--- config.mk ---
export PLATFORM = asap7
export DESIGN_NAME = avr_ram_arb_flat
export DESIGN_NICKNAME = d
export VERILOG_FILES = /design/src/rtl/avr_pkg.sv /design/src/rtl/avr_ram_arb_if.sv /design/src/rtl/avr_arb_starve.sv /design/src/rtl/avr_ram_arb.sv /design/src/flat_wrapper.sv
export SDC_FILE = /design/constraint.sdc
export NUM_CORES = 1
export LEC_CHECK = 0
export BUFFER_PORTS_ARGS = -buffer_cell BUFx2_ASAP7_75t_R
export CAP_MARGIN = 10
export CORE_UTILIZATION = 40
export CORNER = TC
export CTS_BUF_LIST = BUFx8_ASAP7_75t_R
export DETAILED_ROUTE_END_ITERATION = 7
export PLACE_DENSITY = 0.93
export SETUP_SLACK_MARGIN = 5.0
export SKIP_LAST_GASP = 1
export SLEW_MARGIN = 20
export SYNTH_ARGS = -nofsm -noshare
export SYNTH_HDL_FRONTEND = slang
export SYNTH_SLANG_ARGS = --single-unit
--- constraint.sdc ---
# times in ps, capacitances in fF
create_clock -name clk -period 273 [get_ports clk]
set_input_delay 13.65 -clock clk [delete_from_list [all_inputs] [get_ports clk]]
set_output_delay 13.65 -clock clk [all_outputs]
set_load 2 [all_outputs]
--- src/rtl/avr_pkg.sv ---
// Shared definitions for the AVR data-RAM arbiter: owner encoding, selection
// states and the IO-space address decode.
package avr_pkg;

    typedef enum logic {
        OWN_CPU = 1'b0,
        OWN_DMA = 1'b1
    } owner_e;

    typedef enum logic [1:0] {
        SEL_IDLE  = 2'd0,
        SEL_CPU   = 2'd1,
        SEL_DMA   = 2'd2,
        SEL_FORCE = 2'd3
    } sel_e;

    localparam logic [15:0] IO_TOP_DEFAULT = 16'h0060;

    // Addresses below io_top belong to the peripheral space, not the RAM.
    function automatic logic is_io(input logic [15:0] addr, input logic [15:0] io_top);
        return addr < io_top;
    endfunction

endpackage

--- src/rtl/avr_ram_arb_if.sv ---
// Bundle of CPU data port, secondary (DMA) port and RAM port around the arbiter.
// The arbiter uses the slave view; requesters and the RAM use the master view.
interface avr_ram_arb_if #(
    parameter int RAMBITS = 12
) ();

    logic [15:0]        cpu_addr;
    logic               cpu_wen;
    logic               cpu_ren;
    logic [7:0]         cpu_wdata;
    logic [7:0]         cpu_rdata;
    logic               cpu_wait;

    logic               dma_req;
    logic               dma_we;
    logic [15:0]        dma_addr;
    logic [7:0]         dma_wdata;
    logic               dma_gnt;
    logic               dma_rvalid;
    logic [7:0]         dma_rdata;
    logic               dma_err;

    logic [RAMBITS-1:0] ram_addr;
    logic               ram_wen;
    logic [7:0]         ram_wdata;
    logic [7:0]         ram_rdata;

    modport slave (
        input  cpu_addr, cpu_wen, cpu_ren, cpu_wdata,
        output cpu_rdata, cpu_wait,
        input  dma_req, dma_we, dma_addr, dma_wdata,
        output dma_gnt, dma_rvalid, dma_rdata, dma_err,
        output ram_addr, ram_wen, ram_wdata,
        input  ram_rdata
    );

    modport master (
        output cpu_addr, cpu_wen, cpu_ren, cpu_wdata,
        input  cpu_rdata, cpu_wait,
        output dma_req, dma_we, dma_addr, dma_wdata,
        input  dma_gnt, dma_rvalid, dma_rdata, dma_err,
        input  ram_addr, ram_wen, ram_wdata,
        output ram_rdata
    );

endinterface

--- src/rtl/avr_arb_starve.sv ---
// Saturating count of consecutive denied DMA cycles and the sticky starved flag.
module avr_arb_starve #(
    parameter int STARVE_LIMIT = 8
) (
    input  logic clk,
    input  logic reset,
    input  logic req,
    input  logic deny,
    input  logic gnt,
    input  logic force_gnt,
    output logic at_limit,
    output logic starved
);

    localparam logic [7:0] LIMIT = 8'(STARVE_LIMIT);

    logic [7:0] cnt;

    always_ff @(posedge clk or posedge reset) begin
        if (reset) begin
            cnt     <= 8'd0;
            starved <= 1'b0;
        end else begin
            if (gnt || !req) begin
                cnt <= 8'd0;
            end else if (deny && (cnt != LIMIT)) begin
                cnt <= cnt + 8'd1;
            end
            if (force_gnt) begin
                starved <= 1'b1;
            end
        end
    end

    assign at_limit = (cnt == LIMIT);

endmodule

--- src/rtl/avr_ram_arb.sv ---
// Shares the single-port data RAM between the CPU (fixed priority) and a
// secondary master whose wait is bounded by the starvation counter.
module avr_ram_arb
    import avr_pkg::*;
#(
    parameter int          RAMBITS      = 12,
    parameter logic [15:0] IO_TOP       = IO_TOP_DEFAULT,
    parameter int          STARVE_LIMIT = 8
) (
    input  logic         clk,
    input  logic         reset,
    avr_ram_arb_if.slave bus,
    output logic         starved
);

    logic   cpu_acc;
    logic   dma_io;
    logic   dma_legal;
    logic   at_limit;
    logic   dma_own;
    logic   deny;
    logic   force_sel;
    sel_e   sel;
    owner_e rd_owner;

    always_comb begin
        cpu_acc   = bus.cpu_wen | bus.cpu_ren;
        dma_io    = bus.dma_req & is_io(bus.dma_addr, IO_TOP);
        dma_legal = bus.dma_req & ~is_io(bus.dma_addr, IO_TOP);
    end

    // Owner selection: a saturated counter beats the CPU, otherwise the CPU wins.
    always_comb begin
        sel = SEL_IDLE;
        if (dma_legal && at_limit) begin
            sel = SEL_FORCE;
        end else if (cpu_acc) begin
            sel = SEL_CPU;
        end else if (dma_legal) begin
            sel = SEL_DMA;
        end
    end

    always_comb begin
        force_sel     = (sel == SEL_FORCE);
        dma_own       = (sel == SEL_DMA) || force_sel;
        deny          = (sel == SEL_CPU) && dma_legal;
        bus.dma_gnt   = dma_io | dma_own;
        bus.dma_err   = dma_io;
        bus.cpu_wait  = force_sel;
        if (dma_own) begin
            bus.ram_addr  = bus.dma_addr[RAMBITS-1:0];
            bus.ram_wen   = bus.dma_we;
            bus.ram_wdata = bus.dma_wdata;
        end else begin
            bus.ram_addr  = bus.cpu_addr[RAMBITS-1:0];
            bus.ram_wen   = bus.cpu_wen & ~force_sel;
            bus.ram_wdata = bus.cpu_wdata;
        end
    end

    avr_arb_starve #(
        .STARVE_LIMIT (STARVE_LIMIT)
    ) u_starve (
        .clk       (clk),
        .reset     (reset),
        .req       (bus.dma_req),
        .deny      (deny),
        .gnt       (bus.dma_gnt),
        .force_gnt (force_sel),
        .at_limit  (at_limit),
        .starved   (starved)
    );

    // Remembers whether this cycle's RAM read belongs to the DMA; the RAM
    // returns the data one cycle later.
    always_ff @(posedge clk or posedge reset) begin
        if (reset) begin
            rd_owner <= OWN_CPU;
        end else if (dma_own && !bus.dma_we) begin
            rd_owner <= OWN_DMA;
        end else begin
            rd_owner <= OWN_CPU;
        end
    end

    always_comb begin
        bus.dma_rvalid = (rd_owner == OWN_DMA);
        bus.dma_rdata  = bus.dma_rvalid ? bus.ram_rdata : 8'h00;
        bus.cpu_rdata  = bus.ram_rdata;
    end

endmodule

--- src/flat_wrapper.sv ---
// flat-port wrapper written by rule: the top's interface ports become plain ports
module avr_ram_arb_flat import avr_pkg::*;
#(
    parameter int          RAMBITS      = 12,
    parameter logic [15:0] IO_TOP       = IO_TOP_DEFAULT,
    parameter int          STARVE_LIMIT = 8
)
  (clk, reset, starved, bus_cpu_addr, bus_cpu_wen, bus_cpu_ren, bus_cpu_wdata, bus_cpu_rdata, bus_cpu_wait, bus_dma_req, bus_dma_we, bus_dma_addr, bus_dma_wdata, bus_dma_gnt, bus_dma_rvalid, bus_dma_rdata, bus_dma_err, bus_ram_addr, bus_ram_wen, bus_ram_wdata, bus_ram_rdata);
  avr_ram_arb_if #(.RAMBITS(RAMBITS)) bus_i ();
  input  logic clk;
  input  logic reset;
  output logic starved;
  input wire logic [$bits(bus_i.cpu_addr)-1:0] bus_cpu_addr;
  input wire logic [$bits(bus_i.cpu_wen)-1:0] bus_cpu_wen;
  input wire logic [$bits(bus_i.cpu_ren)-1:0] bus_cpu_ren;
  input wire logic [$bits(bus_i.cpu_wdata)-1:0] bus_cpu_wdata;
  output wire logic [$bits(bus_i.cpu_rdata)-1:0] bus_cpu_rdata;
  output wire logic [$bits(bus_i.cpu_wait)-1:0] bus_cpu_wait;
  input wire logic [$bits(bus_i.dma_req)-1:0] bus_dma_req;
  input wire logic [$bits(bus_i.dma_we)-1:0] bus_dma_we;
  input wire logic [$bits(bus_i.dma_addr)-1:0] bus_dma_addr;
  input wire logic [$bits(bus_i.dma_wdata)-1:0] bus_dma_wdata;
  output wire logic [$bits(bus_i.dma_gnt)-1:0] bus_dma_gnt;
  output wire logic [$bits(bus_i.dma_rvalid)-1:0] bus_dma_rvalid;
  output wire logic [$bits(bus_i.dma_rdata)-1:0] bus_dma_rdata;
  output wire logic [$bits(bus_i.dma_err)-1:0] bus_dma_err;
  output wire logic [$bits(bus_i.ram_addr)-1:0] bus_ram_addr;
  output wire logic [$bits(bus_i.ram_wen)-1:0] bus_ram_wen;
  output wire logic [$bits(bus_i.ram_wdata)-1:0] bus_ram_wdata;
  input wire logic [$bits(bus_i.ram_rdata)-1:0] bus_ram_rdata;
  assign bus_i.cpu_addr = bus_cpu_addr;
  assign bus_i.cpu_wen = bus_cpu_wen;
  assign bus_i.cpu_ren = bus_cpu_ren;
  assign bus_i.cpu_wdata = bus_cpu_wdata;
  assign bus_cpu_rdata = bus_i.cpu_rdata;
  assign bus_cpu_wait = bus_i.cpu_wait;
  assign bus_i.dma_req = bus_dma_req;
  assign bus_i.dma_we = bus_dma_we;
  assign bus_i.dma_addr = bus_dma_addr;
  assign bus_i.dma_wdata = bus_dma_wdata;
  assign bus_dma_gnt = bus_i.dma_gnt;
  assign bus_dma_rvalid = bus_i.dma_rvalid;
  assign bus_dma_rdata = bus_i.dma_rdata;
  assign bus_dma_err = bus_i.dma_err;
  assign bus_ram_addr = bus_i.ram_addr;
  assign bus_ram_wen = bus_i.ram_wen;
  assign bus_ram_wdata = bus_i.ram_wdata;
  assign bus_i.ram_rdata = bus_ram_rdata;
  avr_ram_arb #(.RAMBITS(RAMBITS), .IO_TOP(IO_TOP), .STARVE_LIMIT(STARVE_LIMIT)) u_core (.clk(clk), .reset(reset), .bus(bus_i), .starved(starved));
endmodule
## After elaboration in Yosys (flattened, before gate mapping)

Cells that the tools add are included.

| word-level totals | value |
|---|---|
| bits in registers | 10 |
| bits of input ports | 62 |
| output and inout bits | 42 |
| logic and storage cells | 36 |

| operators by class | value |
|---|---|
| $add $sub $neg | 1 |
| order comparisons | 1 |
| equality and inequality tests | 5 |
| muxes and demuxes | 10 |
| bitwise logic cells | 7 |
| reduce and logical (&&, ||, !) cells | 9 |

Operators with widths:

| kind | number |
|---|---|
| 2-to-1 mux 8 bit | 4 |
| less-than comparator 16 x 7 -> 1 bit (second input constant) | 1 |
| 2-to-1 mux 12 bit | 1 |
| adder 8 x 1 -> 8 bit (second input constant) | 1 |
| equality test 8 x 4 -> 1 bit (second input constant) | 1 |
| inequality test 8 x 4 -> 1 bit (second input constant) | 1 |
| 2-to-1 mux 2 bit | 3 |
| equality test 2 bit (second input constant) | 2 |
| logical AND 1 bit | 4 |
| bitwise AND 1 bit | 3 |
| equality test 2 x 1 -> 1 bit (second input constant) | 1 |
| logical NOT 1 bit | 2 |
| logical OR 1 bit | 2 |
| 2-to-1 mux 1 bit | 2 |
| NOT 1 bit | 2 |
| OR 1 bit | 2 |
| nonzero test 2 bit | 1 |

## Longest topological paths before layout

Gate-level depths: netlist of the first run.

| logic depth | value |
|---|---|
| depth in word-level cells | 11 |
| gate-level depth with buffers | 5 |
| mapped depth without buffers | 4 |

## Modules after synthesis

From an unflattened synthesis of the first run, not the netlist that was laid out.

| unflattened totals | value |
|---|---|
| cell total of the unflattened synthesis | 123 |
| area total of the unflattened synthesis | 14.143 um^2 |

By module, submodules not included:

| module | times used | cells each | area each (um^2) | seq. area each (um^2) |
|---|---|---|---|---|
| avr_ram_arb | 1 | 79 | 7.377 | 0.379 |
| avr_arb_starve | 1 | 44 | 6.765 | 3.412 |

## Least setup slack after synthesis of the first run

No wires, ideal clock.

| path | value |
|---|---|
| path kind | register -> register |
| start point | reg u_core.u_starve.cnt[0] |
| end point | reg u_core.u_starve.cnt[6] |
| library setup time | 20.8 ps |
| data arrival time | 227.3 ps |
| required time | 252.2 ps |
| slack | 24.9 ps |
| cell stages (with the launch flop) | 5 |
| path buffers | 0 |
| period minus slack after synthesis | 248.1 ps |
| cell sequence | DFFASRHQNx1 > OR4x1 > OR3x1 > XOR2x2 > AND3x1 |

| on the way | value |
|---|---|
| longest elaborated chain between the ends | 8 |
| elaborated cells between the ends (all ways) | 16 |
| classes of those cells | 1 x add/sub; 5 x eq/ne; 3 x mux; 1 x bitwise; 6 x reduce/logical |

RTL lines:

| element | line | source |
|---|---|---|
| start, declared | avr_arb_starve.sv:17 | `logic [7:0] cnt;` |
| start signal, assigned | avr_arb_starve.sv:27 | `cnt <= cnt + 8'd1;` |
| equality test 8 x 4 -> 1 bit | avr_arb_starve.sv:35 | `assign at_limit = (cnt == LIMIT);` |
| logical AND 1 bit | avr_ram_arb.sv:35 | `if (dma_legal && at_limit) begin` |
| 2-to-1 mux 2 bit | avr_ram_arb.sv:35 |  |
| equality test 2 bit, on equally long branches | avr_ram_arb.sv:46, avr_ram_arb.sv:45 |  |
| logical OR 1 bit | avr_ram_arb.sv:46 | `dma_own = (sel == SEL_DMA) \|\| force_sel;` |
| OR 1 bit | avr_ram_arb.sv:48 | `bus.dma_gnt = dma_io \| dma_own;` |
| logical OR 1 bit | avr_arb_starve.sv:24 | `if (gnt \|\| !req) begin` |
| 2-to-1 mux 8 bit / nonzero test 2 bit (equally long branches) | - |  |

Parallel ways exist; a longest one is shown, timed or not. The select of a mux whose other input is x is not followed.
A chain may end at the register's enable or synchronous reset.

## Worst setup path after layout of the first run

| path | value |
|---|---|
| start point | reg u_core.u_starve.cnt[1] |
| end point | out bus_ram_addr[1] |

| on the way | value |
|---|---|
| longest elaborated chain between the ends | 6 |
| elaborated cells between the ends (all ways) | 7 |
| classes of those cells | 3 x eq/ne; 2 x mux; 2 x reduce/logical |

RTL lines:

| element | line | source |
|---|---|---|
| equality test 8 x 4 -> 1 bit * | avr_arb_starve.sv:35 |  |
| logical AND 1 bit * | avr_ram_arb.sv:35 |  |
| 2-to-1 mux 2 bit * | avr_ram_arb.sv:35 |  |
| equality test 2 bit, on equally long branches | avr_ram_arb.sv:46, avr_ram_arb.sv:45 |  |
| logical OR 1 bit * | avr_ram_arb.sv:46 |  |
| 2-to-1 mux 12 bit * | avr_ram_arb.sv:51 | `if (dma_own) begin` |
| end, declared | flat_wrapper.sv:27 | `output wire logic [$bits(bus_i.ram_addr)-1:0] bus_ram_addr;` |

Mark *: on every way between the ends. The rest lies on a longest branch, timed or not.

==> results.sh, run 1 <==
export IMPL_coreArea_um2=33.4
export IMPL_numClockSinks=10
export IMPL_m4_length_um=96
export IMPL_nNetsFinal=292
export IMPL_async_flop_share=1.00
export IMPL_start_util=0.424
export IMPL_synth_common_cells="18 x OA211x2, 14 x AO21x1, 14 x BUFx2"
export IMPL_finalSetupViolCount=23
export IMPL_crit_arrival_ps=285
export IMPL_post_drt_wl_per_cell_um=1.85
export IMPL_path_clk_slew_ps=11
export IMPL_die_h_um=7.95
export IMPL_r2r_setup_slack_ps=23
export IMPL_cts_tree="done"
export IMPL_yosys_warnings=1
export IMPL_crit_type="flop to output pin"
export IMPL_cp_startpoint="u_core.u_starve.cnt[1]"
export IMPL_ys_ff_latch=10
export IMPL_finalCriticalPeriod_ps=299
export IMPL_finClkSkew_ps=0.961
export IMPL_yosysMostFrequentCell="OA211x2"
export IMPL_worst_slack_ps=-25.6
export IMPL_die_width_um=7.95
export IMPL_leakage_nw=22.8
export IMPL_required_ps=259
export IMPL_stdcell_area_um2=24.4
export IMPL_grt_pass1_wl_um=726
export IMPL_dr_wl_m3_um=213
export IMPL_timing_rr_start="u_core.u_starve.cnt[1]"
export IMPL_first_global_vias=1631
export IMPL_slew_headroom=0.725
export IMPL_ios=104
export IMPL_ant_nets=0
export IMPL_place_area_um2=22.6
export IMPL_finalPower_mw=0.154
export IMPL_vias=1719
export IMPL_grt_setup_unrepaired="yes"
export IMPL_topRoutingLayerUsed="M5"
export IMPL_finalCritPeriodShare=1.09
export IMPL_drc=0
export IMPL_clock_root_buffer="BUFx8"
export IMPL_synth_top_area_cell="DFFASRHQNx1"
export IMPL_violations="setup timing"
export IMPL_dpl_hpwl_um=391
export IMPL_vias_per_cell=6.34
export IMPL_synth_top_area_frac=0.268
export IMPL_yosysSeqAreaShare=0.268
export IMPL_ys_flop_type="DFFASRHQNx1"
export IMPL_min_delay_start="bus_dma_we"
export IMPL_finalWirelength_um=502
export IMPL_fill_cells=160
export IMPL_cts_buffers=3
export IMPL_drive_gt1_frac=0.694
export IMPL_diodes=0
export IMPL_hold_violations=0
export IMPL_ir_drop_v=0.00454
export IMPL_htree_levels=1
export IMPL_cap_violations=0
export IMPL_drtPass1Iterations=3
export IMPL_status="finished with violations"
export IMPL_die_area_um2=63.2
export IMPL_synthCells=118
export IMPL_synth_area_leaders="DFFASRHQNx1 27%, OA211x2 15%, AO21x1 8.7%, BUFx2 7.2%, AO21x2 5.0%"
export IMPL_synth_area_um2=14.2
export IMPL_fin_hold_ws_ps=1.89
export IMPL_hp_class="input pin to flop"
export IMPL_track_usage=0.0933
export IMPL_drt_m2_wl_um=145
export IMPL_critPathCaptureType="output pin"
export IMPL_ys_types=22
export IMPL_syn_avg_cell_area_um2=0.120
export IMPL_std_cell_rows=21
export IMPL_cellPowerDensity_nw_per_um2=6300
export IMPL_grt_max_degree=24
export IMPL_slew_violations=0
export IMPL_cp_start_kind="flop"
export IMPL_portBuffers=99
export IMPL_drt_initial_drc_count=24
export IMPL_grt_overflow=0
export IMPL_tightest_slew_ps=88.1
export IMPL_clock_fmax_mhz=3350
export IMPL_syn2layout_area_growth_pct=72.6
export IMPL_gp_congestion=0.556
export IMPL_worstSkewPairLatency_ps=42
export IMPL_clockBufferDepth=2
export IMPL_crit_fanout=7
## metrics by stage
step                instances  utilization  TNS [ps]  worst slack, ps
CTS                       271        0.727      -447            -23.8
global placement          260        0.678         0             15.2
finish                    271        0.732      -459            -25.6
floorplan                 127            -         0             24.9
global route              271        0.732      -581            -30.6
detailed placement        260        0.678         0             14.3
## registers in the layout, summed over array words and instances, names as in the netlist
signal,count
u_core.bus.dma_rvalid,1
u_core.u_starve.starved,1
u_core.u_starve.cnt,8
## worst max-delay path, stage by stage (launching register included)
cell         delay [ps]
DFFASRHQNx1          59
AND4x1               35
AND5x2               43
OAI21x1              26
BUFx3                36
AO21x1               23
BUFx3                19
## final timing paths
| path | to | depth (start not counted) |
|---|---|---|
| worst max-delay path | bus_ram_addr[1] | 6 |
| worst min-delay path | u_core.bus.dma_rvalid | 3 |
| worst max register to register | u_core.u_starve.cnt[6] | 5 |
| worst min register to register | u_core.u_starve.starved | 2 |
| max in group asynchronous | u_core.u_starve.cnt[5] | 3 |
| min in group asynchronous | u_core.u_starve.cnt[2] | 3 |
## cells in the final DEF (no fill, tap or decap), types with 6 or more instances in the layout
| cell | count |
|---|---|
| AND2x2 | 8 |
| OA211x2 | 18 |
| BUFx6f | 7 |
| AND4x1 | 6 |
| AO21x2 | 7 |
| DFFASRHQNx1 | 10 |
| BUFx2 | 84 |
| AO21x1 | 14 |
| TIEHIx1 | 10 |
| BUFx3 | 24 |
| INVx1 | 7 |
## routing by layer
| metal | global-route usage | vias to the layer above |
|---|---|---|
| M7 | 0 | - |
| M6 | 0 | 0 |
| M5 | 0.0390 | 0 |
| M4 | 0.0417 | 45 |
| M3 | 0.190 | 180 |
| M2 | 0.187 | 855 |
| M1 | - | 639 |
## report_power, final
group          switching (mW)  total, mW  internal [mW]
logic                  0.0263     0.0618         0.0354
clock network          0.0161     0.0653         0.0493
registers            0.000596     0.0268         0.0262
## repair_timing
action | in CTS | in global routing
hold buffers | 2 | 0
endpoints found under the setup margin | 23 | 23
hold endpoints to repair | 11 | 0
cloned | 2 | 0
setup buffers | 3 | 0
resized for setup | 20 | 4
pin swaps | 2 | 2
## final cells by class
cell class	count	area, um2	area share
timing repair buffer	115	9.24	0.378
multi-input combinational	83	8.73	0.357
sequential	10	3.79	0.155
tap	42	1.22	0.0501
clock buffer	4	0.700	0.0286
tie	10	0.437	0.0179
inverter	7	0.306	0.0125
## logic make-up (layout without fill, tap and decap cells)
family / Yosys count / in the layout / synth area share
XOR/XNOR: 2 / 2 / 0.0227
other: 1 / 10 / 0.00309
buffers and inverters: 24 / 126 / 0.112
flip-flops: 10 / 10 / 0.268
AND/OR/NAND/NOR: 35 / 35 / 0.244
AO/OA/AOI/OAI: 46 / 46 / 0.350
No activity file was read; power rests on OpenSTA's default activity.
==> inputs of run 2 (changes only) <==
--- a/config.mk
+++ b/config.mk
@@ -5,13 +5,13 @@
 export SDC_FILE = /design/constraint.sdc
 export NUM_CORES = 1
 export LEC_CHECK = 0
-export BUFFER_PORTS_ARGS = -buffer_cell BUFx2_ASAP7_75t_R
 export CAP_MARGIN = 10
 export CORE_UTILIZATION = 40
 export CORNER = TC
-export CTS_BUF_LIST = BUFx8_ASAP7_75t_R
+export CTS_BUF_LIST = BUFx16f_ASAP7_75t_R
 export DETAILED_ROUTE_END_ITERATION = 7
-export PLACE_DENSITY = 0.93
+export DONT_BUFFER_PORTS = 1
+export PLACE_DENSITY = 0.66
 export SETUP_SLACK_MARGIN = 5.0
 export SKIP_LAST_GASP = 1
 export SLEW_MARGIN = 20
==> run 2 against run 1 <==
Net effect:
- the flow still finishes with violations (setup timing)
- via count is 27% lower
- largest cell class is now multi-input gates
- sequential power barely moved
- critical endpoint is now bus_ram_addr[10]
- final area shrank 30%
==> results.sh, run 2 (same netlist as run 1, synthesis figures left out) <==
export IMPL_cellPowerDensity_nw_per_um2=9140
export IMPL_clock_root_buffer="BUFx16f"
export IMPL_slew_headroom=0.573
export IMPL_drc=0
export IMPL_drtPass1Iterations=3
export IMPL_crit_arrival_ps=260
export IMPL_cp_start_kind="flop"
export IMPL_dp_cells=162
export IMPL_die_width_um=7.95
export IMPL_htree_levels=1
export IMPL_portBuffers=0
export IMPL_violations="setup timing"
export IMPL_crit_type="flop to output pin"
export IMPL_cap_violations=0
export IMPL_place_area_um2=15.4
export IMPL_syn2layout_area_growth_pct=21.3
export IMPL_stdcell_area_um2=17.2
export IMPL_grt_max_degree=31
export IMPL_post_drt_wl_per_cell_um=2.11
export IMPL_track_usage=0.0710
export IMPL_grt_setup_unrepaired="yes"
export IMPL_worstPathCellList="AND4x1 -> AND5x2 -> OAI21x1 -> BUFx6f -> AO32x1"
export IMPL_finalCriticalPeriod_ps=273
export IMPL_vias=1261
export IMPL_path_buf_inv=1
export IMPL_ios=104
export IMPL_cp_top_family="simple AND/OR/NAND/NOR gates"
export IMPL_drt_initial_drc_count=35
export IMPL_vias_per_cell=7.25
export IMPL_diodes=0
export IMPL_die_area_um2=63.2
export IMPL_std_cell_rows=21
export IMPL_largest_reg_flops=8
export IMPL_crit_path_max_incr_delay_ps=60
export IMPL_grt_overflow=0
export IMPL_tightest_slew_ps=137
export IMPL_crit_fanout=6
export IMPL_cp_slowest_cell="DFFASRHQNx1"
export IMPL_hp_class="input pin to async pin"
export IMPL_finalSetupViolCount=3
export IMPL_post_route_util=0.515
export IMPL_required_ps=259
export IMPL_ir_drop_v=0.00569
export IMPL_coreArea_um2=33.4
export IMPL_path_clk_slew_ps=8
export IMPL_fin_hold_ws_ps=4.54
export IMPL_numClockSinks=10
export IMPL_nNetsFinal=195
export IMPL_finalWirelength_um=368
export IMPL_leakage_nw=15.2
export IMPL_clockBufferDepth=2
export IMPL_die_h_um=7.95
export IMPL_first_global_vias=1234
export IMPL_finalCritPeriodShare=1.00
export IMPL_cts_buffers=3
export IMPL_clock_fmax_mhz=3660
export IMPL_critPathCaptureType="output pin"
export IMPL_dpl_hpwl_um=296
export IMPL_drive_gt1_frac=0.470
export IMPL_layout_commonest_cell="OA211x2"
export IMPL_cts_tree="done"
export IMPL_gp_congestion=0.555
export IMPL_worst_slack_ps=-0.301
export IMPL_start_util=0.424
export IMPL_hold_violations=0
export IMPL_layout_cells_non_filler=174
export IMPL_grt_pass1_wl_um=558
export IMPL_mostFrequentLayoutCells="18 x OA211x2, 14 x AO21x1, 11 x BUFx3"
export IMPL_slew_violations=0
export IMPL_dpl_worst_slack_ps=19.8
export IMPL_worstSkewPairLatency_ps=35
export IMPL_finClkSkew_ps=1.13
export IMPL_status="finished with violations"
export IMPL_ant_nets=0
export IMPL_regMostFlops="u_core.u_starve.cnt"
-- run 2: final timing paths --
path	start	to	slack (ps)	depth (start not counted)
worst max register to register	u_core.u_starve.cnt[1]	u_core.u_starve.cnt[6]	21	5
max in group asynchronous	reset	u_core.u_starve.starved	256	3
worst min-delay path	reset	u_core.u_starve.cnt[0]	5	3
worst min register to register	u_core.u_starve.cnt[3]	u_core.u_starve.cnt[3]	78	2
worst max-delay path	u_core.u_starve.cnt[0]	bus_ram_addr[10]	-0.3	5
min in group clk	bus_dma_we	u_core.bus.dma_rvalid	8	3
-- run 2: metal layers --
metal	wire length (um)	GRT usage	part of all wire
M7	0	0	0
M6	0	0	0
M5	42	0.0595	0.11
M4	66	0.0492	0.18
M3	147	0.122	0.40
M2	112	0.126	0.30
-- run 2: cell type report --
cell class	instances	area, um2
clock buffer	3	0.962
clock inverter	1	0.0583
fill	177	16.2
inverter	7	0.306
multi-input combinational	83	8.73
sequential	10	3.79
tap	42	1.22
tie	10	0.437
timing repair buffer	18	1.66
-- run 2: per-stage QoR --
| stage | TNS [ps] | power, mW |
|---|---|---|
| floorplan | 0 | 0.0567 |
| global placement | 0 | 0.0561 |
| detailed placement | 0 | 0.0564 |
| CTS | 0 | 0.158 |
| global route | -81.6 | 0.162 |
| finish | -0.701 | 0.157 |
-- run 2: worst min-delay path: stages --
cell and delay (ps):
BUFx2 15, INVx1 7, BUFx2 31
-- run 2: what timing repair did --
item	CTS	global route
gates cloned	1	0
endpoints found under the setup margin	21	22
endpoints found under the hold margin	11	0
hold buffers	4	0
setup buffers	2	1
pin swaps	3	3
resized for setup	4	0
-- run 2: power by group --
| group | internal (mW) | switching [mW] |
|---|---|---|
| sequential | 0.0263 | 0.000567 |
| clock | 0.0767 | 0.0221 |
| combinational | 0.0140 | 0.0174 |
| total | 0.117 | 0.0401 |
==> inputs of run 3 (changes only) <==
--- a/config.mk
+++ b/config.mk
@@ -12,6 +12,7 @@
 export DETAILED_ROUTE_END_ITERATION = 7
 export DONT_BUFFER_PORTS = 1
 export PLACE_DENSITY = 0.66
+export REMOVE_ABC_BUFFERS = 1
 export SETUP_SLACK_MARGIN = 5.0
 export SKIP_LAST_GASP = 1
 export SLEW_MARGIN = 20
==> run 3 against run 2 <==
Net effect:
- the run still ends with setup timing unresolved
- non-clock buffer count rose by 1
- sequential share of layout area did not move
- critical path depth did not move
- via count barely moved
- critical endpoint is now bus_ram_addr[5]
- largest cell class unchanged
- largest power group unchanged
- highest routed layer unchanged
==> results.sh, run 3 (same netlist as run 1, synthesis figures left out) <==
export IMPL_status="finished with violations"
export IMPL_violations="setup timing"
export IMPL_grt_max_degree=31
export IMPL_reg2reg_depth=5
export IMPL_drive_gt1_frac=0.470
export IMPL_dpl_hpwl_um=308
export IMPL_grt_pass1_wl_um=551
export IMPL_mostFrequentLayoutCells="18 x OA211x2, 14 x AO21x1, 13 x BUFx3"
export IMPL_hp_class="input pin to async pin"
export IMPL_finalCritPeriodShare=1.00
export IMPL_regMostFlops="u_core.u_starve.cnt"
export IMPL_numClockSinks=10
export IMPL_slew_violations=0
export IMPL_critPathCaptureType="output pin"
export IMPL_cp_slowest_cell="DFFASRHQNx1"
export IMPL_finalCriticalPeriod_ps=273
export IMPL_start_util=0.424
export IMPL_drtPass1Iterations=4
export IMPL_vias=1260
export IMPL_crit_fanout=7
export IMPL_cp_start_kind="flop"
export IMPL_die_h_um=7.95
export IMPL_leakage_nw=15.1
export IMPL_drc=0
export IMPL_largest_reg_flops=8
export IMPL_post_drt_wl_per_cell_um=2.23
export IMPL_tightest_slew_ps=92.2
export IMPL_grt_overflow=0
export IMPL_cts_buffers=3
export IMPL_htree_levels=1
export IMPL_crit_path_max_incr_delay_ps=59
export IMPL_layout_commonest_cell="OA211x2"
export IMPL_cap_violations=0
export IMPL_ant_nets=0
export IMPL_slew_headroom=0.712
export IMPL_ir_drop_v=0.00919
export IMPL_vias_per_cell=7.24
export IMPL_portBuffers=0
export IMPL_post_route_util=0.515
export IMPL_worst_slack_ps=-0.0791
export IMPL_required_ps=259
export IMPL_reg2reg_to="u_core.u_starve.cnt[6]"
export IMPL_finalSetupViolCount=4
export IMPL_crit_arrival_ps=259
export IMPL_timing_rr_start="u_core.u_starve.cnt[1]"
export IMPL_clockBufferDepth=2
export IMPL_ios=104
export IMPL_hold_violations=0
export IMPL_cellPowerDensity_nw_per_um2=9050
export IMPL_nNetsFinal=196
export IMPL_r2r_setup_slack_ps=13
export IMPL_die_width_um=7.95
export IMPL_syn2layout_area_growth_pct=21.3
export IMPL_worstPathCellList="AND4x1 -> AND5x2 -> OAI21x1 -> BUFx3 -> AO21x1"
export IMPL_gp_congestion=0.542
export IMPL_die_area_um2=63.2
export IMPL_track_usage=0.0703
export IMPL_clock_fmax_mhz=3660
export IMPL_drt_initial_drc_count=44
export IMPL_std_cell_rows=21
export IMPL_diodes=0
export IMPL_coreArea_um2=33.4
export IMPL_path_clk_slew_ps=8
export IMPL_clock_root_buffer="BUFx16f"
export IMPL_finClkSkew_ps=0.860
export IMPL_finalWirelength_um=388
export IMPL_crit_type="flop to output pin"
export IMPL_first_global_vias=1292
export IMPL_worstSkewPairLatency_ps=34
export IMPL_grt_setup_unrepaired="yes"
export IMPL_fin_hold_ws_ps=4.91
export IMPL_cts_tree="done"
[run 3: cell types whose count changed in the layout (fill, tap and decap cells not counted)]
cell / previous run / this run
BUFx4f: 1 / 0
BUFx3: 11 / 13
INVx2: 1 / 0
[run 3: power breakdown]
part	switching, mW	internal [mW]	total [mW]	leakage [nW]
sequential	0.000563	0.0264	0.0269	1.44
clock	0.0203	0.0757	0.0961	1.53
combinational	0.0178	0.0146	0.0324	12.2
[run 3: final cells by class]
cell class / count / area (um2)
sequential: 10 / 3.79
inverter: 7 / 0.306
tap: 42 / 1.22
timing repair buffer: 19 / 1.72
fill: 178 / 16.2
tie: 10 / 0.437
clock buffer: 3 / 0.962
multi-input combinational: 83 / 8.73
[run 3: stage by stage]
stage | cells | cell area (um2) | total power, mW | TNS, ps | setup slack, ps
after floorplan | 110 | 13.3 | 0.0522 | -403 | -31.1
after global placement | 160 | 15.3 | 0.0564 | 0 | 12.2
after detailed placement | 160 | 15.3 | 0.0568 | 0 | 8.95
after CTS | 173 | 17.1 | 0.156 | -4.67 | -0.998
after global routing | 174 | 17.2 | 0.159 | -82.6 | -6.77
final | 174 | 17.2 | 0.155 | -0.132 | -0.0791
[run 3: per-layer routing]
layer	GRT usage	share of wire	routed length (um)	up-vias
M7	0	0	0	-
M6	0	0	0	0
M5	0.0248	0.11	41	0
M4	0.0608	0.20	76	47
M3	0.147	0.43	167	154
M2	0.114	0.26	102	613
M1	-	-	-	446
[run 3: how the worst max path moves through the flow]
stage | from | endpoint
2_1_floorplan | u_core.u_starve.cnt[0] | bus_ram_addr[10]
3_3_place_gp | u_core.u_starve.cnt[0] | bus_ram_addr[11]
3_5_place_dp | u_core.u_starve.cnt[0] | bus_ram_addr[11]
4_1_cts | u_core.u_starve.cnt[1] | bus_ram_addr[6]
5_1_grt | u_core.u_starve.cnt[1] | bus_ram_addr[8]
6_report | u_core.u_starve.cnt[0] | bus_ram_addr[5]
[run 3: repair_timing]
| action | CTS | global route |
|---|---|---|
| cloned | 2 | 0 |
| gates resized for setup | 4 | 0 |
| pin swaps | 7 | 6 |
| setup buffers | 4 | 1 |
| setup endpoints to repair | 23 | 21 |
| endpoints found under the hold margin | 11 | 0 |
| hold buffers | 4 | 0 |
[run 3: worst max-delay path, delay by kind of cell, from the launching register on]
kind	cells	cell delay [ps]
compound gates	2	53
simple gates	2	76
buf+inv	1	36
flops	1	59
